This run uses the ASAP7 PDK with modified .lib files. The gates' delay, capacitance and power values were changed, so the results differ from those of the original ASAP7. The other PDK files (.lef, .gds, wire RC) are unchanged.

$ cat config.mk
export PLATFORM = asap7
export DESIGN_NAME = cpu_dump_ctrl
export DESIGN_NICKNAME = d
export VERILOG_FILES = /design/src/rtl/cpu_dbg_pkg.sv /design/src/rtl/dump_out_reg.sv /design/src/rtl/cpu_dump_ctrl.sv
export SDC_FILE = /design/constraint.sdc
export NUM_CORES = 1
export LEC_CHECK = 0
export ABC_CLOCK_PERIOD_IN_PS = 925
export BUFFER_PORTS_ARGS = -buffer_cell BUFx2_ASAP7_75t_R
export CAP_MARGIN = 10
export CORE_ASPECT_RATIO = 0.75
export CORE_MARGIN = 1
export CORE_UTILIZATION = 50
export CORNER = TC
export CTS_CLUSTER_DIAMETER = 15
export DETAILED_ROUTE_END_ITERATION = 8
export PLACE_DENSITY = 0.88
export SLEW_MARGIN = 10
export SYNTH_ARGS = -nofsm -noshare
export SYNTH_HDL_FRONTEND = slang
export SYNTH_SLANG_ARGS = --single-unit
export TC_NLDM_LIB_FILES = /design/modified/asap7sc7p5t_AO_RVT_TT_nldm_211120.lib /design/modified/asap7sc7p5t_INVBUF_RVT_TT_nldm_220122.lib /design/modified/asap7sc7p5t_OA_RVT_TT_nldm_211120.lib /design/modified/asap7sc7p5t_SIMPLE_RVT_TT_nldm_211120.lib /design/modified/asap7sc7p5t_SEQ_RVT_TT_nldm_220123.lib
$ cat constraint.sdc
# times in ps, capacitances in fF
create_clock -name clk -period 925 [get_ports clk]
set_input_delay 92.5 -clock clk [delete_from_list [all_inputs] [get_ports clk]]
set_output_delay 92.5 -clock clk [all_outputs]
set_load 5 [all_outputs]
$ cat src/rtl/cpu_dbg_pkg.sv
// Shared types for the CPU debug/dump logic: controller state encoding and dump word tags.
package cpu_dbg_pkg;

    typedef enum logic [2:0] {
        IDLE    = 3'd0,
        RUN     = 3'd1,
        DUMP_RF = 3'd2,
        DUMP_DM = 3'd3,
        DONE    = 3'd4
    } dump_state_e;

    localparam logic TAG_RF = 1'b0;
    localparam logic TAG_DM = 1'b1;

endpackage

$ cat src/rtl/dump_out_reg.sv
// One-entry output register for dump words: loads when a read returns, holds until accepted.
module dump_out_reg #(
    parameter int unsigned XLEN = 32,
    parameter int unsigned IW   = 5
) (
    input  logic            clk,
    input  logic            rst,
    input  logic            load,
    input  logic [XLEN-1:0] load_data,
    input  logic            load_tag,
    input  logic [IW-1:0]   load_idx,
    input  logic            out_ready,
    output logic            out_valid,
    output logic [XLEN-1:0] out_data,
    output logic            out_tag,
    output logic [IW-1:0]   out_idx
);

    // The controller only loads when the slot is empty or drains this cycle.
    always_ff @(posedge clk or posedge rst) begin
        if (rst) begin
            out_valid <= 1'b0;
            out_data  <= '0;
            out_tag   <= 1'b0;
            out_idx   <= '0;
        end else if (load) begin
            out_valid <= 1'b1;
            out_data  <= load_data;
            out_tag   <= load_tag;
            out_idx   <= load_idx;
        end else if (out_valid && out_ready) begin
            out_valid <= 1'b0;
        end
    end

endmodule

$ cat src/rtl/cpu_dump_ctrl.sv
// Runs the CPU for a cycle budget or until halt, then streams the register file (and data
// memory when CPU_DUMP_DMEM_EN is defined) out through a valid/ready port.
module cpu_dump_ctrl
    import cpu_dbg_pkg::*;
#(
    parameter int unsigned XLEN     = 32,
    parameter int unsigned NREGS    = 32,
    parameter int unsigned DM_WORDS = 16,
    parameter int unsigned CW       = 16
) (
    input  logic                                                   clk,
    input  logic                                                   rst,
    input  logic                                                   start,
    input  logic [CW-1:0]                                          run_cycles,
    input  logic                                                   halt_req,
    output logic                                                   cpu_en,
    output logic [CW-1:0]                                          cycles_elapsed,
    output logic                                                   rf_re,
    output logic [$clog2(NREGS)-1:0]                               rf_raddr,
    input  logic [XLEN-1:0]                                        rf_rdata,
    output logic                                                   dm_re,
    output logic [$clog2(DM_WORDS)-1:0]                            dm_raddr,
    input  logic [XLEN-1:0]                                        dm_rdata,
    output logic                                                   out_valid,
    input  logic                                                   out_ready,
    output logic [XLEN-1:0]                                        out_data,
    output logic                                                   out_tag,
    output logic [$clog2((NREGS > DM_WORDS) ? NREGS : DM_WORDS)-1:0] out_idx,
    output logic                                                   done
);

    localparam int unsigned RAW = $clog2(NREGS);
    localparam int unsigned IW  = $clog2((NREGS > DM_WORDS) ? NREGS : DM_WORDS);
    localparam logic [RAW-1:0] RF_LAST = RAW'(NREGS - 1);
`ifdef CPU_DUMP_DMEM_EN
    localparam int unsigned DAW = $clog2(DM_WORDS);
    localparam logic [DAW-1:0] DM_LAST = DAW'(DM_WORDS - 1);
    localparam dump_state_e AFTER_RF = DUMP_DM;
`else
    localparam dump_state_e AFTER_RF = DONE;
`endif

    dump_state_e     state;
    dump_state_e     state_nxt;
    logic [CW-1:0]   budget;
    logic            in_flight;
    logic            issue_done;
    logic            rd_tag;
    logic [IW-1:0]   rd_idx;
    logic            dm_issue;
    logic            can_issue;
    logic            last_accept;
    logic            budget_hit;
    logic            start_ok;
    logic [XLEN-1:0] load_data;

    assign start_ok    = start && ((state == IDLE) || (state == DONE));
    assign budget_hit  = (cycles_elapsed + CW'(1)) == budget;
    assign can_issue   = !in_flight && !issue_done && (!out_valid || out_ready);
    assign last_accept = issue_done && !in_flight && out_valid && out_ready;
    assign load_data   = (rd_tag == TAG_DM) ? dm_rdata : rf_rdata;

    always_ff @(posedge clk or posedge rst) begin
        if (rst) begin
            state <= IDLE;
        end else begin
            state <= state_nxt;
        end
    end

    // Next state and read strobes; strobes depend on out_ready in the same cycle.
    always_comb begin
        state_nxt = state;
        rf_re     = 1'b0;
        dm_issue  = 1'b0;
        case (state)
            IDLE, DONE: begin
                if (start) begin
                    state_nxt = (run_cycles == '0) ? DUMP_RF : RUN;
                end
            end
            RUN: begin
                if (halt_req || budget_hit) begin
                    state_nxt = DUMP_RF;
                end
            end
            DUMP_RF: begin
                rf_re = can_issue;
                if (last_accept) begin
                    state_nxt = AFTER_RF;
                end
            end
            DUMP_DM: begin
                dm_issue = can_issue;
                if (last_accept) begin
                    state_nxt = DONE;
                end
            end
            default: state_nxt = IDLE;
        endcase
    end

    always_ff @(posedge clk or posedge rst) begin
        if (rst) begin
            cpu_en         <= 1'b0;
            done           <= 1'b0;
            budget         <= '0;
            cycles_elapsed <= '0;
            in_flight      <= 1'b0;
            issue_done     <= 1'b0;
            rd_tag         <= TAG_RF;
            rd_idx         <= '0;
            rf_raddr       <= '0;
`ifdef CPU_DUMP_DMEM_EN
            dm_raddr       <= '0;
`endif
        end else begin
            cpu_en    <= (state_nxt == RUN);
            done      <= (state_nxt == DONE);
            in_flight <= rf_re || dm_issue;

            if (start_ok) begin
                budget         <= run_cycles;
                cycles_elapsed <= '0;
            end else if (state == RUN) begin
                cycles_elapsed <= cycles_elapsed + CW'(1);
            end

            if (rf_re) begin
                rd_tag <= TAG_RF;
                rd_idx <= IW'(rf_raddr);
                if (rf_raddr == RF_LAST) begin
                    issue_done <= 1'b1;
                end else begin
                    rf_raddr <= rf_raddr + RAW'(1);
                end
            end
`ifdef CPU_DUMP_DMEM_EN
            if (dm_issue) begin
                rd_tag <= TAG_DM;
                rd_idx <= IW'(dm_raddr);
                if (dm_raddr == DM_LAST) begin
                    issue_done <= 1'b1;
                end else begin
                    dm_raddr <= dm_raddr + DAW'(1);
                end
            end
`endif

            // Every phase starts with fresh address counters.
            if (state_nxt != state) begin
                issue_done <= 1'b0;
                rf_raddr   <= '0;
`ifdef CPU_DUMP_DMEM_EN
                dm_raddr   <= '0;
`endif
            end
        end
    end

`ifdef CPU_DUMP_DMEM_EN
    assign dm_re = dm_issue;
`else
    assign dm_re    = 1'b0;
    assign dm_raddr = '0;
`endif

    dump_out_reg #(
        .XLEN (XLEN),
        .IW   (IW)
    ) u_out (
        .clk       (clk),
        .rst       (rst),
        .load      (in_flight),
        .load_data (load_data),
        .load_tag  (rd_tag),
        .load_idx  (rd_idx),
        .out_ready (out_ready),
        .out_valid (out_valid),
        .out_data  (out_data),
        .out_tag   (out_tag),
        .out_idx   (out_idx)
    );

endmodule
$ cat asap7_excerpts/config.mk
# Some lines of asap7/config.mk
# A value set with ?= is a default, which the design's own settings replace.
export DONT_USE_CELLS          = *x1p*_ASAP7* *xp*_ASAP7*
export DONT_USE_CELLS          += SDF* ICG*
export MIN_ROUTING_LAYER       ?= M2
export MIN_CLK_ROUTING_LAYER   ?= M4
export MAX_ROUTING_LAYER       ?= M7
$ cat asap7_excerpts/tech.lef
# Some lines of asap7/lef/asap7_tech_1x_201209.lef
LAYER M2
  TYPE ROUTING ;
  DIRECTION HORIZONTAL ;
  WIDTH 0.018 ;
  PITCH 0.045 0.036 ;
END M2
LAYER M3
  TYPE ROUTING ;
  DIRECTION VERTICAL ;
  PITCH 0.036 ;
  WIDTH 0.018 ;
END M3
LAYER M4
  TYPE ROUTING ;
  DIRECTION HORIZONTAL ;
  PITCH 0.048 ;
  WIDTH 0.024 ;
END M4
LAYER M5
  TYPE ROUTING ;
  DIRECTION VERTICAL ;
  PITCH 0.048 ;
  WIDTH 0.024 ;
END M5
LAYER M6
  TYPE ROUTING ;
  DIRECTION HORIZONTAL ;
  PITCH 0.064 ;
  WIDTH 0.032 ;
END M6
LAYER M7
  TYPE ROUTING ;
  DIRECTION VERTICAL ;
  PITCH 0.064 ;
  WIDTH 0.032 ;
  TYPE ROUTING ;
  DIRECTION VERTICAL ;
END M7
# Some lines of asap7/lef/asap7sc7p5t_28_R_1x_220121a.lef
SITE asap7sc7p5t
  CLASS CORE ;
  SIZE 0.054 BY 0.270 ;
END asap7sc7p5t
$ cat asap7_excerpts/setRC.tcl
# Some lines of asap7/setRC.tcl
# kohm/um and fF/um, for estimates until the routed wires are extracted.
set_layer_rc -layer M2 -resistance 4.62311E-02 -capacitance 1.84542E-01
set_layer_rc -layer M3 -resistance 3.63251E-02 -capacitance 1.53955E-01
set_layer_rc -layer M4 -resistance 2.03083E-02 -capacitance 1.89434E-01
set_layer_rc -layer M5 -resistance 1.93005E-02 -capacitance 1.71593E-01
set_layer_rc -layer M6 -resistance 1.18619E-02 -capacitance 1.76146E-01
set_layer_rc -layer M7 -resistance 1.25311E-02 -capacitance 1.47030E-01
set_wire_rc -signal -resistance 3.23151E-02 -capacitance 1.73323E-01
set_wire_rc -clock -resistance 5.13971E-02 -capacitance 1.44549E-01
$ cat asap7_excerpts/modified/cells.lib
/* modified .lib (not the original values) */
/* An excerpt, not the whole library; the values are the modified ones that the flow read. It holds,
   for a selection of cell families, the type with the most instances after synthesis. It also
   covers part of the worst setup path after synthesis. Some of that path's arcs have their delay
   table, with only the index points near the path's slews and loads. Further tables are examples,
   with their first few index points only. Units and nominal conditions, the same in each file, are
   given once. Everything else is left out. */
/* /design/modified/asap7sc7p5t_AO_RVT_TT_nldm_211120.lib (modified) */
library (asap7sc7p5t_AO_RVT_TT_nldm_211120) {
  delay_model : table_lookup;
  capacitive_load_unit (1,ff);
  leakage_power_unit : "1pW";
  time_unit : "1ps";
  voltage_unit : "1V";
  nom_voltage : 0.7;
  lu_table_template (delay_template_7x7_x1) {
    variable_1 : input_net_transition;
    variable_2 : total_output_net_capacitance;
  }
  cell (AO21x1_ASAP7_75t_R) {
    area : 0.08748;
    leakage_power () {
      value : 194.133;
    }
    pin (Y) {
      direction : output;
      function : "(A1 * A2) + (B)";
      timing () {
        related_pin : "A1";
        timing_sense : positive_unate;
        timing_type : combinational;
        cell_rise (delay_template_7x7_x1) {
          index_1 ("5, 10");
          index_2 ("0.72, 1.44");
          values ( \
            "11.4434, 13.6894", \
            "12.2038, 14.4487" \
          );
        }
      }
    }
    pin (A1) {
      direction : input;
      capacitance : 0.494862;
    }
    pin (A2) {
      direction : input;
      capacitance : 0.507318;
    }
    pin (B) {
      direction : input;
      capacitance : 0.507956;
    }
  }
}
/* /design/modified/asap7sc7p5t_INVBUF_RVT_TT_nldm_220122.lib (modified) */
library (asap7sc7p5t_INVBUF_RVT_TT_nldm_211120) {
  lu_table_template (delay_template_7x7_x1) {
    variable_1 : input_net_transition;
    variable_2 : total_output_net_capacitance;
  }
  cell (BUFx2_ASAP7_75t_R) {
    area : 0.0729;
    leakage_power () {
      value : 241.474;
    }
    pin (Y) {
      direction : output;
      function : "A";
      timing () {
        related_pin : "A";
        timing_sense : positive_unate;
        timing_type : combinational;
        cell_rise (delay_template_7x7_x1) {
          index_1 ("5, 10, 20");
          index_2 ("2.88, 5.76");
          values ( \
            "22.9541, 29.7265", \
            "24.8901, 31.7866", \
            "28.5768, 35.3193" \
          );
        }
      }
    }
    pin (A) {
      direction : input;
      capacitance : 0.411395;
    }
  }
  cell (INVx1_ASAP7_75t_R) {
    area : 0.04374;
    leakage_power () {
      value : 47.5777;
    }
    pin (Y) {
      direction : output;
      function : "!A";
      timing () {
        related_pin : "A";
        timing_sense : negative_unate;
        timing_type : combinational;
        cell_rise (delay_template_7x7_x1) {
          index_1 ("20, 40");
          index_2 ("5.76, 11.52, 23.04");
          values ( \
            "36.677, 62.1972, 113.572", \
            "45.1569, 70.6397, 121.812" \
          );
        }
      }
    }
    pin (A) {
      direction : input;
      capacitance : 0.576533;
    }
  }
}
/* /design/modified/asap7sc7p5t_OA_RVT_TT_nldm_211120.lib (modified) */
library (asap7sc7p5t_OA_RVT_TT_nldm_211120) {
  lu_table_template (delay_template_7x7_x1) {
    variable_1 : input_net_transition;
    variable_2 : total_output_net_capacitance;
  }
  power_lut_template (power_template_7x7_x1) {
    variable_1 : input_transition_time;
    variable_2 : total_output_net_capacitance;
  }
  cell (OA21x2_ASAP7_75t_R) {
    area : 0.10206;
    leakage_power () {
      value : 236.503;
    }
    pin (Y) {
      direction : output;
      function : "(A1 * B) + (A2 * B)";
      timing () {
        related_pin : "A2";
        timing_sense : positive_unate;
        timing_type : combinational;
        cell_rise (delay_template_7x7_x1) {
          index_1 ("5, 10");
          index_2 ("1.44, 2.88");
          values ( \
            "21.5131, 25.3694", \
            "23.0568, 26.9143" \
          );
        }
      }
      internal_power () {
        related_pin : "B";
        when : "(!A1 * A2)";
        rise_power (power_template_7x7_x1) {
          index_1 ("5, 10");
          index_2 ("1.44, 2.88, 5.76");
          values ( \
            "0.137306, 0.143941, 0.150673", \
            "0.134378, 0.140814, 0.147718" \
          );
        }
      }
    }
    pin (A1) {
      direction : input;
      capacitance : 0.493669;
    }
    pin (A2) {
      direction : input;
      capacitance : 0.520553;
    }
    pin (B) {
      direction : input;
      capacitance : 0.509662;
    }
  }
}
/* /design/modified/asap7sc7p5t_SIMPLE_RVT_TT_nldm_211120.lib (modified) */
library (asap7sc7p5t_SIMPLE_RVT_TT_nldm_211120) {
  lu_table_template (delay_template_7x7_x1) {
    variable_1 : input_net_transition;
    variable_2 : total_output_net_capacitance;
  }
  power_lut_template (power_template_7x7_x1) {
    variable_1 : input_transition_time;
    variable_2 : total_output_net_capacitance;
  }
  cell (AND3x1_ASAP7_75t_R) {
    area : 0.08748;
    leakage_power () {
      value : 171.292;
    }
    pin (Y) {
      direction : output;
      function : "(A * B * C)";
    }
    pin (A) {
      direction : input;
      capacitance : 0.489497;
    }
    pin (B) {
      direction : input;
      capacitance : 0.459002;
    }
    pin (C) {
      direction : input;
      capacitance : 0.458401;
    }
  }
  cell (AND4x1_ASAP7_75t_R) {
    area : 0.10206;
    pin (Y) {
      direction : output;
      function : "(A * B * C * D)";
      timing () {
        related_pin : "D";
        timing_sense : positive_unate;
        timing_type : combinational;
        cell_rise (delay_template_7x7_x1) {
          index_1 ("10, 20");
          index_2 ("0.72, 1.44");
          values ( \
            "24.7025, 28.0721", \
            "25.9649, 29.329" \
          );
        }
      }
    }
    pin (A) {
      direction : input;
      capacitance : 0.493535;
    }
    pin (B) {
      direction : input;
      capacitance : 0.458592;
    }
    pin (C) {
      direction : input;
      capacitance : 0.455922;
    }
    pin (D) {
      direction : input;
      capacitance : 0.471257;
    }
  }
  cell (NAND2x1_ASAP7_75t_R) {
    area : 0.08748;
    leakage_power () {
      value : 128.642;
    }
    pin (Y) {
      direction : output;
      function : "(!A) + (!B)";
      timing () {
        related_pin : "B";
        timing_sense : negative_unate;
        timing_type : combinational;
        cell_fall (delay_template_7x7_x1) {
          index_1 ("10, 20, 40");
          index_2 ("1.44, 2.88, 5.76");
          values ( \
            "13.0486, 18.3064, 28.8282", \
            "16.6482, 22.537, 33.0017", \
            "21.462, 29.4222, 41.5985" \
          );
        }
      }
      internal_power () {
        related_pin : "B";
        rise_power (power_template_7x7_x1) {
          index_1 ("5, 10, 20");
          index_2 ("0.72, 1.44, 2.88");
          values ( \
            "0.114398, 0.118949, 0.122634", \
            "0.109898, 0.113463, 0.117587", \
            "0.105445, 0.108158, 0.112268" \
          );
        }
      }
    }
    pin (A) {
      direction : input;
      capacitance : 0.910968;
    }
    pin (B) {
      direction : input;
      capacitance : 0.911105;
    }
  }
  cell (NOR2x1_ASAP7_75t_R) {
    area : 0.08748;
    leakage_power () {
      value : 110.785;
    }
    pin (Y) {
      direction : output;
      function : "(!A * !B)";
      timing () {
        related_pin : "A";
        timing_sense : negative_unate;
        timing_type : combinational;
        cell_rise (delay_template_7x7_x1) {
          index_1 ("5, 10, 20");
          index_2 ("0.72, 1.44, 2.88");
          values ( \
            "6.64724, 8.65669, 12.6153", \
            "7.72415, 9.74946, 13.7287", \
            "9.43397, 11.6876, 15.6882" \
          );
        }
      }
    }
    pin (A) {
      direction : input;
      capacitance : 0.741006;
    }
    pin (B) {
      direction : input;
      capacitance : 0.752713;
    }
  }
  cell (OR3x1_ASAP7_75t_R) {
    area : 0.08748;
    leakage_power () {
      value : 156.083;
    }
    pin (Y) {
      direction : output;
      function : "(A) + (B) + (C)";
      timing () {
        related_pin : "A";
        timing_sense : positive_unate;
        timing_type : combinational;
        cell_rise (delay_template_7x7_x1) {
          index_1 ("5, 10");
          index_2 ("0.72, 1.44");
          values ( \
            "11.5751, 14.2375", \
            "13.0329, 15.6904" \
          );
        }
      }
    }
    pin (A) {
      direction : input;
      capacitance : 0.455462;
    }
    pin (B) {
      direction : input;
      capacitance : 0.425858;
    }
    pin (C) {
      direction : input;
      capacitance : 0.426078;
    }
  }
  cell (TIEHIx1_ASAP7_75t_R) {
    area : 0.04374;
    leakage_power () {
      value : 1.14865;
    }
    pin (H) {
      direction : output;
      function : "1";
    }
  }
  cell (XNOR2x2_ASAP7_75t_R) {
    area : 0.16038;
    leakage_power () {
      value : 312.229;
    }
    pin (Y) {
      direction : output;
      function : "(A * B) + (!A * !B)";
      timing () {
        related_pin : "A";
        timing_sense : positive_unate;
        timing_type : combinational;
        when : "B";
        cell_rise (delay_template_7x7_x1) {
          index_1 ("5, 10, 20");
          index_2 ("1.44, 2.88, 5.76");
          values ( \
            "28.377, 33.166, 41.3903", \
            "29.8732, 34.6616, 42.8875", \
            "32.7864, 37.559, 45.7543" \
          );
        }
      }
    }
    pin (A) {
      direction : input;
      capacitance : 1.04074;
    }
    pin (B) {
      direction : input;
      capacitance : 1.00617;
    }
  }
}
/* /design/modified/asap7sc7p5t_SEQ_RVT_TT_nldm_220123.lib (modified) */
library (asap7sc7p5t_SEQ_RVT_TT_nldm_220123) {
  lu_table_template (delay_template_7x7) {
    variable_1 : input_net_transition;
    variable_2 : total_output_net_capacitance;
  }
  power_lut_template (passive_power_template_7x1) {
    variable_1 : input_transition_time;
  }
  cell (DFFASRHQNx1_ASAP7_75t_R) {
    area : 0.37908;
    leakage_power () {
      value : 401.091;
    }
    pin (QN) {
      direction : output;
      function : "IQN";
      timing () {
        related_pin : "CLK";
        timing_sense : non_unate;
        timing_type : rising_edge;
        cell_rise (delay_template_7x7) {
          index_1 ("5, 10");
          index_2 ("0.72, 1.44");
          values ( \
            "35.9002, 39.5308", \
            "37.1075, 40.7369" \
          );
        }
      }
    }
    pin (CLK) {
      direction : input;
      capacitance : 0.462899;
      internal_power () {
        when : "(!D * !RESETN * !SETN * !QN)";
        rise_power (passive_power_template_7x1) {
          index_1 ("5, 10");
          values ( \
            "0.205601, 0.203363" \
          );
        }
      }
    }
    pin (D) {
      direction : input;
      capacitance : 0.561679;
    }
    pin (RESETN) {
      direction : input;
      capacitance : 0.73979;
    }
    pin (SETN) {
      direction : input;
      capacitance : 1.07945;
    }
    ff (IQN,IQNN) {
      clear : "!SETN";
      clocked_on : "CLK";
      next_state : "!D";
      preset : "!RESETN";
    }
  }
}
Results with the modified .lib:
## After elaboration in Yosys (flattened, before gate mapping)

Cells that the tools add are included.

| word-level totals | value |
|---|---|
| register bits | 87 |
| bits in latches | 0 |
| memory bits (writable) | 0 |
| bits in read-only memories | 0 |
| input bits | 85 |
| output and inout bits | 68 |
| logic and storage cells | 65 |
| memories | 0 |

| operators by class | value |
|---|---|
| add/sub/neg operators | 2 |
| multiply operators | 0 |
| divide/modulo/power cells | 0 |
| order comparisons | 0 |
| equal/unequal tests | 10 |
| shifts and indexed selects | 0 |
| mux-type cells | 17 |
| bitwise operators | 0 |
| reductions and logical operators | 24 |

Operators with widths:

| cell | number |
|---|---|
| $mux W16 | 2 |
| $add A16 B1 Y16 const B | 1 |
| $eq A16 B16 Y1 | 1 |
| $logic_not A16 Y1 | 1 |
| $mux W5 | 3 |
| $mux W3 | 3 |
| $pmux W3 S3 | 1 |
| $reduce_bool A2 Y1 | 4 |
| $logic_and A1 B1 Y1 | 7 |
| $mux W1 | 7 |
| $eq A3 B1 Y1 const B | 2 |
| $eq A3 B2 Y1 const B | 2 |
| $eq A3 B3 Y1 const B | 2 |
| $add A5 B1 Y5 const B | 1 |
| $eq A5 B5 Y1 const B | 1 |
| $logic_or A1 B1 Y1 | 4 |
| $reduce_and A2 Y1 | 2 |
| $reduce_or A2 Y1 | 2 |
| $logic_not A1 Y1 | 3 |
| $logic_not A3 Y1 | 1 |
| $ne A3 B3 Y1 | 1 |
| $mux W2 | 1 |
| $ne A2 B1 Y1 const B | 1 |

## Depth between registers and ports, before layout

| logic depth | value |
|---|---|
| word-level depth | 9 |
| depth in mapped cells | 10 |
| gate-level depth less buffers | 7 |

## Cells and area by module

From an unflattened synthesis, not the netlist that was laid out.

| second synthesis, totals | value |
|---|---|
| cells, all modules | 488 |
| area total of the unflattened synthesis | 68.934 sq um |

By module, submodules not included:

| module | times used | cells an instance | area each (sq um) | seq. area each (sq um) |
|---|---|---|---|---|
| cpu_dump_ctrl | 1 | 322 | 43.784 | 18.196 |
| dump_out_reg | 1 | 166 | 25.150 | 14.784 |

## Worst setup path after synthesis

Ideal clock, no wire load.

| timing path | value |
|---|---|
| path type | input-to-output |
| start | in out_ready |
| end | out rf_re |
| arrival | 235.3 ps |
| data required time | 832.5 ps |
| setup slack | 597.2 ps |
| cell stages on the path | 5 |
| path buffers | 1 |
| cells stage by stage | OA21x2 -> AND4x1 -> BUFx2 -> NAND2x1 -> INVx1 |

| between the ends | value |
|---|---|
| longest elaborated chain between the ends | 3 |

Ends and longest elaborated chain:

| what | RTL line | RTL |
|---|---|---|
| start: declaration | cpu_dump_ctrl.sv:25 | `input logic out_ready,` |
| $logic_or A1 B1 Y1 | cpu_dump_ctrl.sv:59 | `assign can_issue = !in_flight && !issue_done && (!out_valid \|\| out_ready);` |
| $logic_and A1 B1 Y1 | cpu_dump_ctrl.sv:59 |  |
| $mux W1 | cpu_dump_ctrl.sv:76 | `case (state)` |
| end: declaration | cpu_dump_ctrl.sv:18 | `output logic rf_re,` |

No other way between the ends.

## Final worst setup path

| timing path | value |
|---|---|
| start | reg state[1] |
| end | out rf_re |

| between the ends | value |
|---|---|
| longest elaborated chain between the ends | 2 |

Ends and longest elaborated chain:

| what | RTL line | RTL |
|---|---|---|
| start: declaration | cpu_dump_ctrl.sv:43 | `dump_state_e state;` |
| start signal: assignment | cpu_dump_ctrl.sv:67 | `state <= state_nxt;` |
| $eq A3 B2 Y1 | cpu_dump_ctrl.sv:76 |  |
| $mux W1 | cpu_dump_ctrl.sv:76 |  |

No other way between the ends.

## The excerpt's cells in the synthesized netlist

Instances and area:

| library cell | number | area of all instances (sq um) |
|---|---|---|
| DFFASRHQNx1 | 86 | 32.601 |
| INVx1 | 84 | 3.674 |
| OA21x2 | 65 | 6.634 |
| NAND2x1 | 57 | 4.986 |
| BUFx2 | 29 | 2.114 |
| AO21x1 | 21 | 1.837 |
| OR3x1 | 18 | 1.575 |
| XNOR2x2 | 13 | 2.085 |
| AND3x1 | 7 | 0.612 |
| NOR2x1 | 6 | 0.525 |
| AND4x1 | 5 | 0.510 |
| TIEHIx1 | 1 | 0.044 |
| types not in the excerpt (25) | 86 | 10.979 |
| all cells | 478 | 68.176 |

## Worst setup path after synthesis, arc by arc

Ideal clock, no wire load.

| launch | value |
|---|---|
| path type | input-to-output |
| input arrival | 92.5 ps |

Arcs:

| library cell | arc | transitions | slew at the input (ps) | fanout | load capacitance (fF) | cell delay (ps) |
|---|---|---|---|---|---|---|
| OA21x2 | A2 to Y | rise to rise | 0.0 | 2 | 1.05 | 18.9 |
| AND4x1 | D to Y | rise to rise | 11.2 | 1 | 0.41 | 23.4 |
| BUFx2 | A to Y | rise to rise | 9.9 | 7 | 4.01 | 27.5 |
| NAND2x1 | B to Y | rise to fall | 24.1 | 8 | 4.00 | 28.1 |
| INVx1 | A to Y | fall to rise | 38.3 | 2 | 5.85 | 44.8 |

| end of the path | value |
|---|---|
| arrival | 235.3 ps |
| data required time | 832.5 ps |
| setup slack | 597.2 ps |

Results with the modified .lib:
==> metrics.txt <==
DRC viols=0; WP data arrival=~290 ps; commonest non-fill, non-tap cell in the layout=BUFx2; CP Buf/Inv Count=3; ANT nets after route=0; slowest stage delay, CP=around 50 ps; Yosys top cell area share=47.8%; final hold violations=0; fmax=approximately 2.6 GHz; fin crit share=a little over 40%; CTS sink cnt=86; DP HPWL=between 1 and 1.5 mm; Worst path slowest cell=DFFASRHQNx1; RR Endpoint=rf_raddr[1]; vias in the first global route=between 4000 and 5000; worst hold stages=3; Worst-Margin Slew=230 ps; Max VDD drop=1.76 mV; Worst R2R Path Depth=7; Syn Inst Count=478; GRT overflow=0; GR Util All Layers=under 10%; synth top area cells=DFFASRHQNx1, OA21x2, NAND2x1; pin count of the biggest net entering global routing=76; max-slew violations=0; syn_area_per_cell=roughly 0.14 um^2; Synth cell types=37; FILL cells=about 670; Hold WS=~42 ps; status=completed; critical path capture point type=output port; vias=roughly 4900; setup bufs post-CTS=0; Layout area overhead=20.2%; 1st-pass router iterations=4; Hold Path End=done; Startpoint Class=flop; hold buffer count at CTS=0; leakage=around 80 nW; setup TNS=0 ps; minimum clock period=approximately 380 ps; HP Class=input port to flop; htree depth=3; Antenna diodes=0; worst-skew pair later-pin latency=roughly 73 ps; port bufs=114; initial DRC count=150; reg-to-reg startpoint=cycles_elapsed[3]; Nets=745; I/O pin total=between 150 and 200; CTS Buffer Depth=2; Final setup viols=0; CP Class=flop to output port; post-synth top area cell=DFFASRHQNx1; vias per inst=between 6 and 7; Cell Pwr Density=around 5500 nW/um^2; skew final=between 5 and 6 ps; Die Ht=approximately 12 um; GPL Wtd Cong=0.583; Max FO, Critical Path=8; Crit path required time=approximately 830 ps; final WL=roughly 1.3 mm; yosys warns=1; hold_sp=start; CP delay by family, top=buffers and inverters; wire per inst=roughly 1.8 um; Inserted Clock Buffers=9; most frequent cells in the layout=BUFx2, DFFASRHQNx1, TIEHIx1; row count=37; RSZ-0062 raised after global routing=no; die area=~190 um^2; mapped cell area=68.2 um^2; clock root buffer=BUFx4; Die W=approximately 15 um; CTS tree=built; clk slew on worst S/H paths=around 30 ps; core area=between 100 and 150 um^2; sequential element share of the synthesized area=between 40 and 50%; fraction of layout cells with a size suffix above 1=a little over a third; crit-path cells=INVx1 -> AND4x1 -> NAND2x1 -> INVx1 -> BUFx2; CTS resizes=0; R2R Setup Slk=around 560 ps; Slew HR=roughly 28%; Max Cap Viol=0; Initial Utilization=50.8%; first-pass GRT wire length=2.18 mm; Seq cells post-synth=86; crit-path most repeated cell=INVx1
synth_stat cells:
library cell / n
OA211x2: 3
AND2x2: 6
OR2x2: 10
AO31x2: 1
INVx1: 84
TIELOx1: 1
OR4x1: 9
OAI21x1: 8
NOR3x1: 4
NAND2x1: 57
OA22x2: 1
AND5x2: 1
TIEHIx1: 1
AND4x1: 5
XOR2x2: 4
OAI22x1: 1
AND5x1: 1
BUFx2: 29
BUFx6f: 2
BUFx3: 3
INVx2: 1
XNOR2x2: 13
OR5x1: 4
XNOR2x1: 2
DFFASRHQNx1: 86
AO32x1: 8
NOR2x1: 6
AOI21x1: 2
AO211x2: 1
OA31x2: 2
AND3x1: 7
OA21x2: 65
AO21x1: 21
OR3x1: 18
BUFx4f: 2
AO22x1: 3
AOI221x1: 6
power breakdown:
group	switching, mW	total (mW)	internal [mW]
Combinational	0.150	0.238	0.0879
Sequential	0.0344	0.163	0.129
Clock	0.0397	0.0519	0.0122
Total	0.224	0.453	0.229
final cells by class:
| type | instances | area [um^2] | share of cell area [%] |
|---|---|---|---|
| Clock inverter | 6 | 0.977 | 1.19 |
| Timing Repair Buffer | 117 | 8.57 | 10.5 |
| Multi-Input combinational cell | 269 | 28.9 | 35.2 |
| Tap cell | 74 | 2.16 | 2.63 |
| Tie cell | 92 | 4.02 | 4.91 |
| Inverter | 85 | 3.76 | 4.59 |
| Clock buffer | 10 | 1.01 | 1.23 |
| Sequential cell | 86 | 32.6 | 39.8 |
per-stage QoR:
| stage | worst slack, ps | instance area, um^2 | total power [mW] | instances | utilization [%] |
|---|---|---|---|---|---|
| global route | 527 | 82.0 | 0.473 | 739 | 61.0 |
| finish | 547 | 82.0 | 0.453 | 739 | 61.0 |
| floorplan | 566 | 72.1 | 0.366 | 568 | - |
| CTS | 546 | 82.0 | 0.454 | 739 | 61.0 |
| global placement | 561 | 80.0 | 0.398 | 723 | 59.5 |
| detailed placement | 559 | 80.0 | 0.404 | 723 | 59.5 |
worst reg2reg max path: stages, from the launching register on:
cell and delay, ps:
DFFASRHQNx1 62, OR4x1 69, OR4x1 53, XNOR2x1 41
XNOR2x1 41, AO31x2 16, OA211x2 51, AOI221x1 17
how the worst max path moves through the flow:
stage	startpoint	endpoint	slack, ps	cells after the start
floorplan	rst	budget[0]	566	1
finish	state[1]	rf_re	547	5
global route	state[1]	rf_re	527	5
detailed placement	out_ready	rf_re	559	6
CTS	state[1]	rf_re	546	5
global placement	out_ready	rf_re	561	6
registers in the layout, indices dropped and copies added (netlist names):
signal,count
u_out.out_idx,5
rd_idx,5
u_out.out_data,32
in_flight,1
cycles_elapsed,16
state,2
issue_done,1
u_out.out_valid,1
budget,16
rf_raddr,5
cpu_en,1
done,1
layer usage:
metal | GRT usage (%) | routed length [um]
M5 | 1.75 | 30
M7 | 0 | 0
M3 | 16.5 | 624
M4 | 4.06 | 199
M2 | 21.8 | 487
M6 | 0 | 0
cells by family (layout without fill, tap and decap cells):
| family | count (synthesis) | after routing | synth area share, % |
|---|---|---|---|
| AOI/OAI and AO/OA | 122 | 122 | 20.1 |
| and+or+nand+nor | 128 | 128 | 17.7 |
| xor gates and xnor gates | 19 | 19 | 4.51 |
| DFF | 86 | 86 | 47.8 |
| other | 2 | 92 | 0.128 |
| buffers and inverters | 121 | 218 | 9.73 |
No activity file was read; power rests on OpenSTA's default activity.
